## config.mk

```make
export PLATFORM = ihp-sg13g2
export DESIGN_NAME = store_pack_buf
export DESIGN_NICKNAME = d
export VERILOG_FILES = /design/src/rtl/store_pack_buf_pkg.sv /design/src/rtl/store_pack_buf_st_lane_pack.sv /design/src/rtl/store_pack_buf.sv
export SDC_FILE = /design/constraint.sdc
export NUM_CORES = 1
export LEC_CHECK = 0
export ABC_AREA = 1
export BUFFER_PORTS_ARGS = -buffer_cell sg13g2_buf_4
export CORE_ASPECT_RATIO = 0.75
export CORE_MARGIN = 22
export CORE_UTILIZATION = 56
export CTS_CLUSTER_DIAMETER = 120
export CTS_CLUSTER_SIZE = 8
export DETAILED_ROUTE_END_ITERATION = 7
export PLACE_DENSITY = 0.82
export SLEW_MARGIN = 20
export SYNTH_ARGS = -nofsm -noshare
export SYNTH_HDL_FRONTEND = slang
export SYNTH_SLANG_ARGS = --single-unit
```

## constraint.sdc

```tcl
create_clock -name clk -period 1.5 [get_ports clk]
set_input_delay 0.3 -clock clk [delete_from_list [all_inputs] [get_ports clk]]
set_output_delay 0.3 -clock clk [all_outputs]
set_load 0.05 [all_outputs]
```

## src/rtl/store_pack_buf_pkg.sv

```systemverilog
// Shared constants for the store packing buffer: store opcodes, lane masks
// and the width of one queued store entry.
package store_pack_buf_pkg;

    localparam logic [1:0] ST_SW  = 2'd0;
    localparam logic [1:0] ST_SH  = 2'd1;
    localparam logic [1:0] ST_SB  = 2'd2;
    localparam logic [1:0] ST_RSV = 2'd3;

    localparam logic [3:0] BE_WORD = 4'hF;
    localparam logic [3:0] BE_HALF = 4'h3;
    localparam logic [3:0] BE_BYTE = 4'h1;

    localparam int BE_W   = 4;
    localparam int DATA_W = 32;

    // One entry holds {word address, byte enables, lane-aligned data}.
    function automatic int entry_width(input int aw);
        return aw + BE_W + DATA_W;
    endfunction

endpackage

```

## src/rtl/store_pack_buf_st_lane_pack.sv

```systemverilog
// Combinational store packer: turns an op, the low address bits and the
// register value into byte enables, replicated lane data and a legality flag.
module st_lane_pack
    import store_pack_buf_pkg::*;
(
    input  logic [1:0]  op,
    input  logic [1:0]  addr,
    input  logic [31:0] data,
    output logic [3:0]  be,
    output logic [31:0] wdata,
    output logic        legal
);

    // Select lane mask and replication pattern; misaligned or reserved ops are illegal.
    always_comb begin
        be    = 4'b0000;
        wdata = data;
        legal = 1'b0;
        case (op)
            ST_SW: begin
                be    = BE_WORD;
                wdata = data;
                legal = (addr == 2'b00);
            end
            ST_SH: begin
                be    = BE_HALF << addr;
                wdata = {2{data[15:0]}};
                legal = !addr[0];
            end
            ST_SB: begin
                be    = BE_BYTE << addr;
                wdata = {4{data[7:0]}};
                legal = 1'b1;
            end
            default: begin
                be    = 4'b0000;
                wdata = data;
                legal = 1'b0;
            end
        endcase
    end

endmodule

```

## src/rtl/store_pack_buf.sv

```systemverilog
// Store packing buffer: packs MEM-stage stores into byte-enable form and
// queues them in a small FIFO in front of the data memory write port.
//
// Handshake: a transfer happens on a rising edge where valid && ready are both
// high. in_ready depends only on registered occupancy (never on mem_ready), and
// mem_valid/mem_* come only from the head entry register, so neither side has a
// combinational path through the buffer. Illegal requests are consumed (not
// queued) and reported with a one-cycle misalign pulse.
module store_pack_buf
    import store_pack_buf_pkg::*;
#(
    parameter int DEPTH = 2,
    parameter int AW    = 32
) (
    input  logic          clk,
    input  logic          reset,
    input  logic          in_valid,
    output logic          in_ready,
    input  logic [AW-1:0] in_addr,
    input  logic [31:0]   in_data,
    input  logic [1:0]    in_op,
    output logic          mem_valid,
    input  logic          mem_ready,
    output logic [AW-1:0] mem_addr,
    output logic [3:0]    mem_be,
    output logic [31:0]   mem_wdata,
    output logic          misalign,
    output logic          empty
);

    localparam int PTR_W = $clog2(DEPTH);
    localparam int EW    = entry_width(AW);
    localparam logic [PTR_W:0] CNT_FULL = (PTR_W + 1)'(DEPTH);

    logic [EW-1:0]    entry_mem [DEPTH];
    logic [PTR_W-1:0] rd_ptr;
    logic [PTR_W-1:0] wr_ptr;
    logic [PTR_W:0]   count;

    logic [3:0]  pack_be;
    logic [31:0] pack_wdata;
    logic        pack_legal;
    logic        req_take;
    logic        push;
    logic        pop;
    logic [EW-1:0] head;

    st_lane_pack u_pack (
        .op    (in_op),
        .addr  (in_addr[1:0]),
        .data  (in_data),
        .be    (pack_be),
        .wdata (pack_wdata),
        .legal (pack_legal)
    );

    assign in_ready  = (count != CNT_FULL);
    assign empty     = (count == '0);
    assign mem_valid = !empty;

    assign req_take = in_valid && in_ready;
    assign push     = req_take && pack_legal;
    assign pop      = mem_valid && mem_ready;

    // Storage is not reset, so the head is masked to zero while the queue is empty.
    assign head      = entry_mem[rd_ptr];
    assign mem_addr  = mem_valid ? head[EW-1 -: AW] : '0;
    assign mem_be    = mem_valid ? head[DATA_W +: BE_W] : '0;
    assign mem_wdata = mem_valid ? head[DATA_W-1:0] : '0;

    // Write the packed, word-aligned entry into the tail slot.
    always_ff @(posedge clk) begin
        if (push) begin
            entry_mem[wr_ptr] <= {in_addr[AW-1:2], 2'b00, pack_be, pack_wdata};
        end
    end

    // Pointers, occupancy and the misalign pulse; reset drops every queued entry.
    always_ff @(posedge clk) begin
        if (reset) begin
            rd_ptr   <= '0;
            wr_ptr   <= '0;
            count    <= '0;
            misalign <= 1'b0;
        end else begin
            if (push) begin
                wr_ptr <= wr_ptr + PTR_W'(1);
            end
            if (pop) begin
                rd_ptr <= rd_ptr + PTR_W'(1);
            end
            case ({push, pop})
                2'b10:   count <= count + (PTR_W + 1)'(1);
                2'b01:   count <= count - (PTR_W + 1)'(1);
                default: count <= count;
            endcase
            misalign <= req_take && !pack_legal;
        end
    end

endmodule

```

== After elaboration in Yosys (flattened, before gate mapping) ==
Memories as Yosys holds them, arrays and structs flattened. A register that Yosys moved wholly into a read port is not among the register bits.
Cells that the tools add are included.

* Flip-flop bits (word level): 5
* Memory bits (writable): 132
* Input bits: 70
* Output and inout port bits: 72
* Logic and storage cells: 38
* Memories: 1

* Add/subtract/negate cells: 4
* Equality and inequality tests: 5
* Shifts and indexed selects: 2
* Muxes and demuxes: 11
* Reduce and logical (&&, ||, !) cells: 11

{| class="wikitable"
|+ Memories
! memory !! words !! width !! rd ports !! clocked after memory_dff !! write ports !! line !! text
|-
| entry_mem || 2 || 66 || 1 || 1 || 1 || store_pack_buf.sv:35 || <nowiki>logic [EW-1:0] entry_mem [DEPTH];</nowiki>
|}

{| class="wikitable"
|+ Operators with widths
! operator !! number
|-
| $mux 32 || 2
|-
| $pmux 32 s2 || 1
|-
| $pmux 4 s3 || 1
|-
| $logic_not 2->1 || 3
|-
| $eq 2x1->1 const B || 2
|-
| $eq 2x2->1 const B || 2
|-
| $logic_and 1x1->1 || 4
|-
| $mux 1 || 4
|-
| $mux 4 || 1
|-
| $pmux 2 s2 || 1
|-
| $shl 1x2->4 const A || 1
|-
| $shl 2x2->4 const A || 1
|-
| $logic_not 1->1 || 3
|-
| $pmux 1 s3 || 1
|-
| $add 1x1->1 const B || 2
|-
| $add 2x1->2 const B || 1
|-
| $ne 2x2->1 const B || 1
|-
| $reduce_bool 2->1 || 1
|-
| $sub 2x1->2 const B || 1
|}

== Depth between registers and ports, before layout ==
Gate-level depths: netlist of the first run.

* Depth after elaboration: 5
* Depth in mapped cells: 12

== Hierarchy ==
From an unflattened synthesis of the first run, not the netlist that was laid out.

* Cell total of the unflattened synthesis: 866
* Area, all modules: 12920.3 um^2

{| class="wikitable"
|+ By module, submodules not included
! module !! instances !! cells an instance !! area each (um^2)
|-
| store_pack_buf || 1 || 757 || 12031.3
|-
| st_lane_pack || 1 || 109 || 889.1
|}

== Least setup slack after synthesis of the first run ==
Ideal clock, no wire load.

* Kind: reg-to-output
* Start: register count[0]
* End: output mem_wdata[23]
* Arrival: 1.094 ns
* Setup slack: 0.106 ns
* Stages on the path, launching flop included: 7
* Cell sequence: dfrbpq_1 inv_4 nand2_1 buf_2 buf_1 o21ai_1 a21oi_1

* Longest elaborated chain between the ends: 2

{| class="wikitable"
|+ Ends and longest elaborated chain
! item !! line !! text
|-
| start, declared || store_pack_buf.sv:38 || <nowiki>logic [PTR_W:0] count;</nowiki>
|-
| start signal, assigned || store_pack_buf.sv:93 || <nowiki>2'b10: count <= count + (PTR_W + 1)'(1);</nowiki>
|-
| start signal, assigned || store_pack_buf.sv:94 || <nowiki>2'b01: count <= count - (PTR_W + 1)'(1);</nowiki>
|-
| start signal, assigned || store_pack_buf.sv:95 || <nowiki>default: count <= count;</nowiki>
|-
| $logic_not 2->1 || store_pack_buf.sv:58 || <nowiki>assign empty = (count == '0);</nowiki>
|-
| $mux 32 || store_pack_buf.sv:69 || <nowiki>assign mem_wdata = mem_valid ? head[DATA_W-1:0] : '0;</nowiki>
|-
| end, declared || store_pack_buf.sv:26 || <nowiki>output logic [31:0] mem_wdata,</nowiki>
|}

Every way passes these cells.

== Final worst setup path of the first run ==
* Start: register count[0]
* End: output mem_wdata[29]

The elaborated chain is that of the path after synthesis.

==> qor.csv, run 1 <==
stage,metric,value,unit
setup_path,Crit path top cell by count,buf_8,
setup_path,CP top delay family,buffers and inverters,
timing,Fin Setup TNS,-0.0232,ns
clock_network,Clock Root Buffer,buf_8,
timing,slew margin rel.,87.7,%
final_layout,ratio of cells with drive above 1 in the final layout,30.9,%
job,max-cap violations,0,
setup_path,Bufs and invs on worst path,4,
synth,most common library cells after synthesis,"o21ai_1, dfrbpq_1, inv_1, nand2_1, a21oi_1",
synth,Yosys cell types,25,
route,total routed wirelength,28800,um
floorplanning,Starting Density,56.7,%
timing,max-fanout violation count,1,
clock_network,clock transition at the registers of the reported paths,0.02,ns
setup_path,capturing element type of the critical path,output pin,
timing,Final Hold Fails,0,
placed_design,DP HPWL,20900,um
min_path,Hold Path Class,in -> reg,
final_layout,Layout Nets,1164,
clock_network,Clock Latency Late Sink,0.37,ns
timing,RSZ-0062 raised after global routing,yes,
route,Post-route DRC,0,
grt,gr usage total,9.80,%
status,status,"finished, violations left",
synth,Main synth FF type,dfrbpq_1,
timing,ratio of final minimum period to clock period,101,%
synth,synth top area cells,"dfrbpq_1, o21ai_1, mux2_1",
final_layout,"Cell Count, Final, Fillers Out",1102,
grt,initial antenna violation count,0,
pwr,leakage,435,nW
final_layout,Ant. Diodes,0,
grt,Metal3 Use GR,15.1,%
clock_network,H-tree levels,5,
final_layout,Syn-to-layout area delta,47.6,%
setup_path,crit path max-delay cell type,dfrbpq_2,
floorplanning,CORE AREA,0.0223,mm2
route,Final ANT Viol Nets,0,
floorplanning,io pins,142,
setup_path,Worst Path Max Fanout,7,
status,failing checks,"fanout limit, setup timing",
route,DRT iter0 DRCs,242,
synth,cell area after synthesis,0.0126,mm2
placed_design,Placed Cells,1032,
clock_network,CTS Buf Count,49,
setup_path,startpoint types,flop,
pwr,total chip power,13.9,mW
grt,grt Metal2 use,25.3,%
clock_network,Clock Sinks,138,
grt,vias in the first global route,6154,
timing,hold_ws,0.0852,ns
route,iteration count of the initial detailed-routing pass,5,
timing,Worst Tran Pin Value,0.309,ns
clock_network,Clock Tree Buf Depth,3,
setup_path,crit-path cells,inv_4 > nand2_2 > buf_8 > buf_16 > o21ai_1 > a21oi_2 > buf_8,
synth,post-synthesis cell count,707,
setup_path,flop2flop setup slack,0.12,ns
setup_path,"slowest stage delay, CP",0.19,ns
placed_design,Area after DPL,0.0157,mm2
floorplanning,Site Rows,34,
setup_path,WP data required,1.20,ns
timing,final clock skew,0.0117,ns
timing,# setup viols final,4,
route,wire length per cell,26.1,um
placed_design,Place WS,0.0812,ns
grt,largest net degree at the start of global routing,17,
synth,post-synth top area share,53.5,%
synth,"Seq/Total Area, Yosys",53.5,%
clock_network,CTS tree,done,
timing,f_max,0.663,GHz
floorplanning,Die Width,217,um
grt,busiest grt layer,Metal2,
grt,global-route wire length before repair,42700,um
route,vias per cell,5.33,
synth,most common cell in the synthesized netlist,o21ai_1,
grt,Metal4 Use GR,0.0468,%
synth,"FF+latch count, synth",138,
timing,final slew viol count,0,
pwr,PwrDens,745,mW/mm2
placed_design,I/O Buffers,139,
pwr,Max IR drop VDD,0.0193,V
floorplanning,Die ar.,0.0378,mm2
final_layout,Util after Layout,83.7,%
setup_path,arrival time at the worst endpoint,1.21,ns
synth,syn avg cell area,17.9,um2
final_layout,Finished Cell Area,0.0186,mm2
timing,post-route setup slack,-0.00768,ns
synth,post-synth top area cell,dfrbpq_1,
placed_design,RePlAce Congestion,0.532,
floorplanning,die height,174,um
route,Vias,5877,
timing,Period minus WS final,1.51,ns
setup_path,Crit Path Class,reg -> out,
grt,grt ovf,0,
synth,Yosys warnings,1,
floorplanning,TAP cells,0,
==> timing repair <==
action / CTS / global route
pin swaps: 2 / 3
setup endpoints to repair: 67 / 67
resized for setup: 125 / 68
setup buffers: 8 / 3
hold buffers: 0 / 0
==> power by group <==
| group | switching (mW) | internal (mW) |
|---|---|---|
| logic | 1.40 | 1.27 |
| registers | 0.326 | 6.39 |
| clock network | 1.34 | 3.18 |
==> cells by family after synthesis <==
family / count (synthesis) / share of synthesized area, %
compound gates: 225 / 16.2
buf+inv: 142 / 11.7
flops: 138 / 53.5
simple gates: 131 / 8.53
mux: 68 / 9.77
other cells: 2 / 0.115
xor+xnor: 1 / 0.115
==> flip-flops by register name, indices dropped and copies added, names as in the netlist, named ones only <==
| register | count |
|---|---|
| entry_mem | 132 |
| count | 2 |
| misalign | 1 |
| rd_ptr | 1 |
| wr_ptr | 1 |
==> layout make-up <==
cell class	instances	area [um2]
sequential	138	6760
clock buffer	49	1500
multi-input combinational	425	4700
fill	765	3620
clock inverter	10	54.4
inverter	92	528
tie	140	1020
timing repair buffer	248	4080
==> placed cells by master, fill, tap and decap left out, types with 53 or more instances in the layout <==
| master | instances |
|---|---|
| nand2_1 | 83 |
| mux2_1 | 68 |
| inv_1 | 95 |
| buf_4 | 93 |
| buf_8 | 118 |
| buf_1 | 53 |
| o21ai_1 | 150 |
| a21oi_2 | 60 |
| tiehi | 138 |
| dfrbpq_1 | 136 |
==> worst register-to-register path, stage by stage, from the launching register on <==
cell and delay, ns:
dfrbpq_2 0.20, inv_4 0.03, buf_1 0.09, nand2_2 0.05, nand2_1 0.11, inv_1 0.08
nand2_2 0.08, nor2_2 0.11, buf_1 0.16, buf_1 0.20, nand2_1 0.08, o21ai_1 0.06
==> metal layers <==
layer	vias to the layer above	wire [um]
Metal5	-	0
Metal4	0	459
Metal3	108	12100
Metal2	2665	16300
Metal1	3104	-
==> final timing paths <==
path,from,to,depth (start not counted)
worst min-delay path,reset,wr_ptr,2
worst max-delay path,count[0],mem_wdata[29],7
worst min register to register,rd_ptr,rd_ptr,1
worst max register to register,count[0],entry_mem[0][38],11
(Power assumes the default switching activity.)
==> inputs of run 2 (changes only) <==
--- a/config.mk
+++ b/config.mk
@@ -5,7 +5,6 @@
 export SDC_FILE = /design/constraint.sdc
 export NUM_CORES = 1
 export LEC_CHECK = 0
-export ABC_AREA = 1
 export BUFFER_PORTS_ARGS = -buffer_cell sg13g2_buf_4
 export CORE_ASPECT_RATIO = 0.75
 export CORE_MARGIN = 22
==> qor.csv, run 2 <==
stage,metric,value,unit,change
status,status,"finished, violations left",,
status,failing checks,fanout limit,,
route,Post-route DRC,0,,unchanged
timing,# setup viols final,0,,-4
setup_path,Bufs and invs on worst path,5,,+1
final_layout,max reg flops,132,,unchanged
timing,ratio of final minimum period to clock period,99.8,%,-0.76 points
synth,"Seq/Total Area, Yosys",52.8,%,-0.68 points
pwr,Psw,2.82,mW,-7.8%
final_layout,Largest Register,entry_mem,,
floorplanning,Die ar.,0.0382,mm2,+0.99%
pwr,Max IR drop VDD,0.0267,V,+38%
setup_path,"slowest stage delay, CP",0.21,ns,+0.02 ns
setup_path,Worst Path Max Fanout,8,,+1
floorplanning,Die Width,219,um,+0.51%
final_layout,Largest regs,"entry_mem x132, count x2",,
floorplanning,Starting Density,57.1,%,+0.41 points
pwr,Reg power frac,49.5,%,+1.2 points
floorplanning,Site Rows,34,,unchanged
clock_network,CTS tree,done,,
synth,post-synthesis cell count,634,,-10%
placed_design,DP HPWL,21000,um,+0.48%
timing,Worst Tran Pin Value,0.230,ns,-0.0786 ns
final_layout,Ant. Diodes,0,,unchanged
placed_design,Place WS,-0.0175,ns,-0.0987 ns
synth,Yosys cell types,32,,+28%
job,max-cap violations,0,,unchanged
timing,slew margin rel.,90.8,%,+3.1 points
setup_path,startpoint types,flop,,
setup_path,crit-path cells,buf_8 > buf_16 > buf_16 > buf_16 > nand2b_1 > a21oi_2 > buf_8,,
pwr,Clock power frac,32.9,%,+0.4 points
synth,post-synth top area cell,dfrbpq_1,,
clock_network,CTS Hold Bufs,0,,unchanged
final_layout,Layout Nets,1062,,-8.8%
grt,initial antenna violation count,0,,unchanged
synth,cell area after synthesis,0.0128,mm2,+1.3%
setup_path,Crit Path Class,reg -> out,,
pwr,PwrDens,740,mW/mm2,-0.70%
setup_path,reg2reg path depth,7,,-4
pwr,combinational power share,17.6,%,-1.6 points
final_layout,"commonest non-fill, non-tap cell in the layout",mux2_1,,
setup_path,crit path max-delay cell type,dfrbpq_2,,
route,Final ANT Viol Nets,0,,unchanged
timing,Period minus WS final,1.50,ns,-0.0114 ns
final_layout,most frequent cells in the layout,"mux2_1, tiehi, dfrbpq_1, buf_8, buf_4",,
clock_network,Clock Root Buffer,buf_8,,
route,iteration count of the initial detailed-routing pass,4,,-1
min_path,Hold Path Class,in -> reg,,
synth,Yosys warnings,1,,unchanged
final_layout,ratio of cells with drive above 1 in the final layout,29.4,%,-1.5 points
pwr,leakage,449,nW,+3.3%
synth,syn avg cell area,20.2,um2,+13%
synth,most common cell in the synthesized netlist,mux2_1,,
timing,f_max,0.668,GHz,+0.76%
synth,"FF+latch count, synth",138,,unchanged
floorplanning,TAP cells,0,,unchanged
timing,max-fanout violation count,1,,unchanged
grt,gr usage total,9.49,%,-0.31 points
timing,Final Hold Fails,0,,unchanged
setup_path,Stages on worst setup path,7,,unchanged
placed_design,I/O Buffers,139,,unchanged
clock_network,Clock Tree Buf Depth,3,,unchanged
pwr,switching part of the total power,20.6,%,-1.4 points
floorplanning,CORE AREA,0.0224,mm2,+0.55%
route,vias per cell,5.37,,+0.60%
route,wire length per cell,27.5,um,+5.3%
clock_network,clock transition at the registers of the reported paths,0.02,ns,about the same
grt,global-route wire length before repair,41500,um,-2.9%
grt,grt ovf,0,,unchanged
synth,post-synth top area share,52.8,%,-0.68 points
setup_path,Crit path top cell by count,buf_16,,
setup_path,capturing element type of the critical path,output pin,,
final_layout,Finished Cell Area,0.0185,mm2,-0.87%
grt,vias in the first global route,5781,,-6.1%
min_path,hold depth,2,,unchanged
synth,most common library cells after synthesis,"mux2_1, dfrbpq_1, a21oi_1, nand2b_1, nand2_1",,
setup_path,WP data required,1.20,ns,about the same
placed_design,Area after DPL,0.0159,mm2,+1.8%
setup_path,CP top delay family,buffers and inverters,,
route,DRT iter0 DRCs,194,,-20%
floorplanning,io pins,142,,unchanged
grt,largest net degree at the start of global routing,17,,unchanged
timing,final clock skew,0.0112,ns,-0.000515 ns
final_layout,Syn-to-layout area delta,44.5,%,
timing,RSZ-0062 raised after global routing,yes,,
route,total routed wirelength,27500,um,-4.4%
pwr,internal power,10.9,mW,+0.20%
route,Vias,5365,,-8.7%
timing,post-route setup slack,0.00375,ns,+0.0114 ns
setup_path,arrival time at the worst endpoint,1.20,ns,about the same
timing,hold_ws,0.0936,ns,+0.00843 ns
clock_network,H-tree levels,5,,unchanged
clock_network,Clock Latency Late Sink,0.37,ns,about the same
clock_network,CTS Buf Count,49,,unchanged
floorplanning,die height,175,um,+0.48%
synth,synth top area cells,"dfrbpq_1, mux2_1, a21oi_1",,
placed_design,RePlAce Congestion,0.536,,+0.83%
timing,final slew viol count,0,,unchanged
clock_network,Clock Sinks,138,,unchanged
synth,Main synth FF type,dfrbpq_1,,
-- run 2: changes by cell type in the layout (fill, tap and decap cells not counted), moves of 20 or more --
cell      change
nand2b_1     +77
o21ai_1     -136
nand2_2      -22
mux2_1       +88
buf_8        -21
inv_1        -83
a21oi_1      +20
-- run 2: timing repair --
action | 4_1_cts | 5_1_grt
resized for setup | 119 | 20
setup buffers | 3 | 3
gates cloned | 0 | 0
pin swaps | 5 | 13
setup endpoints to repair | 67 | 55
-- run 2: kinds of logic (layout without fill, tap and decap cells) --
| group | count (synthesis) | after routing | synth area share [%] |
|---|---|---|---|
| compound gates | 98 | 98 | 7.11 |
| flops | 138 | 138 | 52.8 |
| xor+xnor | 4 | 4 | 0.454 |
| buf+inv | 56 | 284 | 5.55 |
| simple gates | 180 | 180 | 11.8 |
| other cells | 2 | 140 | 0.113 |
| mux | 156 | 156 | 22.1 |
-- run 2: through the flow --
stage          TNS, ns  instances  utilization, %  total power, mW
2_1_floorplan    -1.42        772               -             8.15
3_3_place_gp         0        935            71.1             8.77
3_5_place_dp   -0.0175        936            71.2             8.88
4_1_cts         -0.130        997            81.8             13.7
5_1_grt         -0.740       1000            82.5             14.1
6_report             0       1000            82.5             13.7
-- run 2: worst reg2reg max path, stage by stage, from the launching register on --
cell	delay (ns)
dfrbpq_2	0.18
buf_1	0.13
nand2b_2	0.14
nand2_1	0.11
nor3_1	0.19
buf_2	0.19
buf_1	0.16
mux2_1	0.19
-- run 2: final timing paths --
kind	slack [ns]	startpoint	endpoint
setup / recovery	0.004	flop	mem_wdata[16]
hold / removal	0.09	reset	wr_ptr
setup reg to reg	0.09	count[0]	entry_mem[0][12]
hold reg to reg	0.32	entry_mem[1][58]	entry_mem[1][58]
-- run 2: final cells by class --
type	count	area, um2
multi-input cells	438	5580
clock inverters	10	54.4
tie cells	140	1020
flip-flops and latches	138	6770
inverters	4	29.0
fillers	739	3910
repair buffers	221	3540
clock buffers	49	1500
-- run 2: power groups by stage --
| stage | sequential (mW) | clock (mW) | combinational, mW |
|---|---|---|---|
| after global routing | 6.85 | 4.72 | 2.57 |
| after CTS | 6.78 | 4.54 | 2.35 |
| after global placement | 6.75 | 0 | 2.01 |
| after floorplan | 6.65 | 0 | 1.50 |
| after detailed placement | 6.81 | 0 | 2.07 |
| final | 6.77 | 4.51 | 2.40 |
-- run 2: layer usage --
layer   wire length, um  global-route usage (%)  vias to the layer above
Metal5               10                       0                        -
Metal4              571                   0.151                        2
Metal3            11300                    14.2                      102
Metal2            15700                    24.9                     2402
Metal1                -                       -                     2859
==> inputs of run 3 (changes only) <==
--- a/config.mk
+++ b/config.mk
@@ -5,13 +5,13 @@
 export SDC_FILE = /design/constraint.sdc
 export NUM_CORES = 1
 export LEC_CHECK = 0
-export BUFFER_PORTS_ARGS = -buffer_cell sg13g2_buf_4
 export CORE_ASPECT_RATIO = 0.75
 export CORE_MARGIN = 22
-export CORE_UTILIZATION = 56
+export CORE_UTILIZATION = 62
 export CTS_CLUSTER_DIAMETER = 120
 export CTS_CLUSTER_SIZE = 8
 export DETAILED_ROUTE_END_ITERATION = 7
+export DONT_BUFFER_PORTS = 1
 export PLACE_DENSITY = 0.82
 export SLEW_MARGIN = 20
 export SYNTH_ARGS = -nofsm -noshare
==> qor.csv, run 3 (synthesis results as in run 2) <==
stage,metric,value,unit,change
route,Post-route DRC,0,,unchanged
timing,hold_ws,0.0295,ns,-0.0641 ns
grt,initial antenna violation count,0,,unchanged
route,vias per cell,6.47,,+21%
setup_path,startpoint types,flop,,
timing,RSZ-0062 raised after global routing,yes,,
setup_path,Bufs and invs on worst path,5,,unchanged
route,wire length per cell,37.7,um,+37%
floorplanning,Die ar.,0.0353,mm2,-7.5%
pwr,leakage,342,nW,-24%
placed_design,DP HPWL,20900,um,-0.48%
clock_network,H-tree levels,5,,unchanged
timing,Final Hold Fails,0,,unchanged
timing,ratio of final minimum period to clock period,104,%,+4.2 points
clock_network,CTS tree,done,,
placed_design,RePlAce Congestion,0.539,,+0.62%
grt,gr usage total,11.5,%,+2.1 points
route,iteration count of the initial detailed-routing pass,5,,+1
setup_path,Worst Path Max Fanout,8,,unchanged
setup_path,crit-path cells,buf_8 > buf_16 > buf_16 > buf_16 > nand2b_1 > a21oi_2 > buf_8,,
timing,slew margin rel.,79.0,%,-12 points
final_layout,most frequent cells in the layout,"mux2_1, tiehi, dfrbpq_1, buf_8, nand2b_1",,
timing,final slew viol count,0,,unchanged
final_layout,Largest regs,"entry_mem x132, count x2",,
timing,# setup viols final,20,,+20
grt,largest net degree at the start of global routing,33,,+16
timing,Worst Tran Pin Value,0.527,ns,+0.297 ns
placed_design,Area after DPL,0.0153,mm2,-4.0%
floorplanning,CORE AREA,0.0200,mm2,-11%
floorplanning,TAP cells,0,,unchanged
clock_network,Clock Root Buffer,buf_8,,
min_path,Hold Path Class,in -> reg,,
placed_design,Place WS,0.0499,ns,+0.0674 ns
job,max-cap violations,0,,unchanged
final_layout,max reg flops,132,,unchanged
route,total routed wirelength,35000,um,+27%
setup_path,Crit Path Class,reg -> out,,
route,DRT iter0 DRCs,527,,+170%
status,status,"finished, violations left",,
timing,final clock skew,0.00787,ns,-0.00332 ns
route,Final ANT Viol Nets,0,,unchanged
timing,post-route setup slack,-0.0588,ns,-0.0626 ns
clock_network,CTS Buf Count,49,,unchanged
timing,f_max,0.642,GHz,-4.0%
setup_path,WP data required,1.20,ns,about the same
final_layout,Syn-to-layout area delta,43.1,%,
clock_network,clock transition at the registers of the reported paths,0.03,ns,about the same
final_layout,Largest Register,entry_mem,,
setup_path,CP top delay family,buffers and inverters,,
final_layout,Layout Nets,991,,-6.7%
grt,global-route wire length before repair,45700,um,+10%
grt,vias in the first global route,5846,,+1.1%
final_layout,ratio of cells with drive above 1 in the final layout,27.7,%,-1.7 points
clock_network,Clock Sinks,138,,unchanged
setup_path,arrival time at the worst endpoint,1.26,ns,+0.06 ns
setup_path,capturing element type of the critical path,output pin,,
floorplanning,die height,168,um,-3.7%
clock_network,Clock Latency Late Sink,0.37,ns,about the same
timing,max-fanout violation count,1,,unchanged
final_layout,Fillers,446,,-40%
pwr,total chip power,14.1,mW,+3.2%
placed_design,I/O Buffers,0,,-100%
clock_network,Clock Tree Buf Depth,3,,unchanged
pwr,PwrDens,771,mW/mm2,+4.2%
floorplanning,Starting Density,63.9,%,+6.7 points
floorplanning,Site Rows,32,,-5.9%
setup_path,crit path max-delay cell type,dfrbpq_2,,
status,failing checks,"fanout limit, setup timing",,
floorplanning,io pins,142,,unchanged
timing,Period minus WS final,1.56,ns,+0.0626 ns
pwr,Max IR drop VDD,0.00720,V,-73%
grt,grt ovf,0,,unchanged
final_layout,Ant. Diodes,0,,unchanged
final_layout,"commonest non-fill, non-tap cell in the layout",mux2_1,,
setup_path,"slowest stage delay, CP",0.24,ns,+0.03 ns
setup_path,Crit path top cell by count,buf_16,,
route,Vias,6006,,+12%
final_layout,Finished Cell Area,0.0183,mm2,-0.93%
floorplanning,Die Width,210,um,-4.0%
==> run 3: changes by cell type in the layout (fill, tap and decap cells not counted), sizes merged <==
cell         before  now
buf             270  198
dlygate4sd3       0    1
==> run 3: metrics by stage <==
stage | utilization (%) | TNS [ns] | std cells
2_1_floorplan | - | -1.42 | 772
3_3_place_gp | 76.3 | 0 | 850
3_5_place_dp | 76.4 | 0 | 851
4_1_cts | 87.0 | -0.324 | 917
5_1_grt | 91.4 | -4.88 | 929
6_report | 91.4 | -0.468 | 929
==> run 3: worst paths after layout <==
check,startpoint,to,slack (ns),cells after the start
setup / recovery,flop,mem_addr[27],-0.06,7
hold / removal,in_valid,misalign,0.03,2
setup reg to reg,count[0],entry_mem[1][24],-0.01,7
hold reg to reg,entry_mem[0][26],entry_mem[0][26],0.32,1
==> run 3: metal layers <==
metal   routed length, um  GRT usage [%]
Metal5                 25              0
Metal4               2120          0.823
Metal3              14200           17.2
Metal2              18700           29.8
==> run 3: layout make-up <==
class,instances,area [um2],share of cell area [%]
Sequential cell,138,6770,36.9
Clock inverter,10,54.4,0.297
Multi-Input combinational cell,438,5700,31.1
Tie cell,140,1020,5.55
Inverter,4,29.0,0.159
Clock buffer,49,1500,8.21
Timing Repair Buffer,150,3240,17.7
==> run 3: power by group <==
group          switching (mW)  internal, mW  total (mW)
Combinational            1.23          1.39        2.63
Clock                    1.44          3.18        4.62
Sequential              0.490          6.39        6.88
==> run 3: repair_timing <==
action / in CTS / in global routing
gates resized for setup: 94 / 81
hold buffers: 1 / 0
setup buffers: 6 / 14
hold endpoints to repair: 5 / 0
pin swaps: 12 / 41
cloned: 0 / 0
endpoints found under the setup margin: 67 / 75
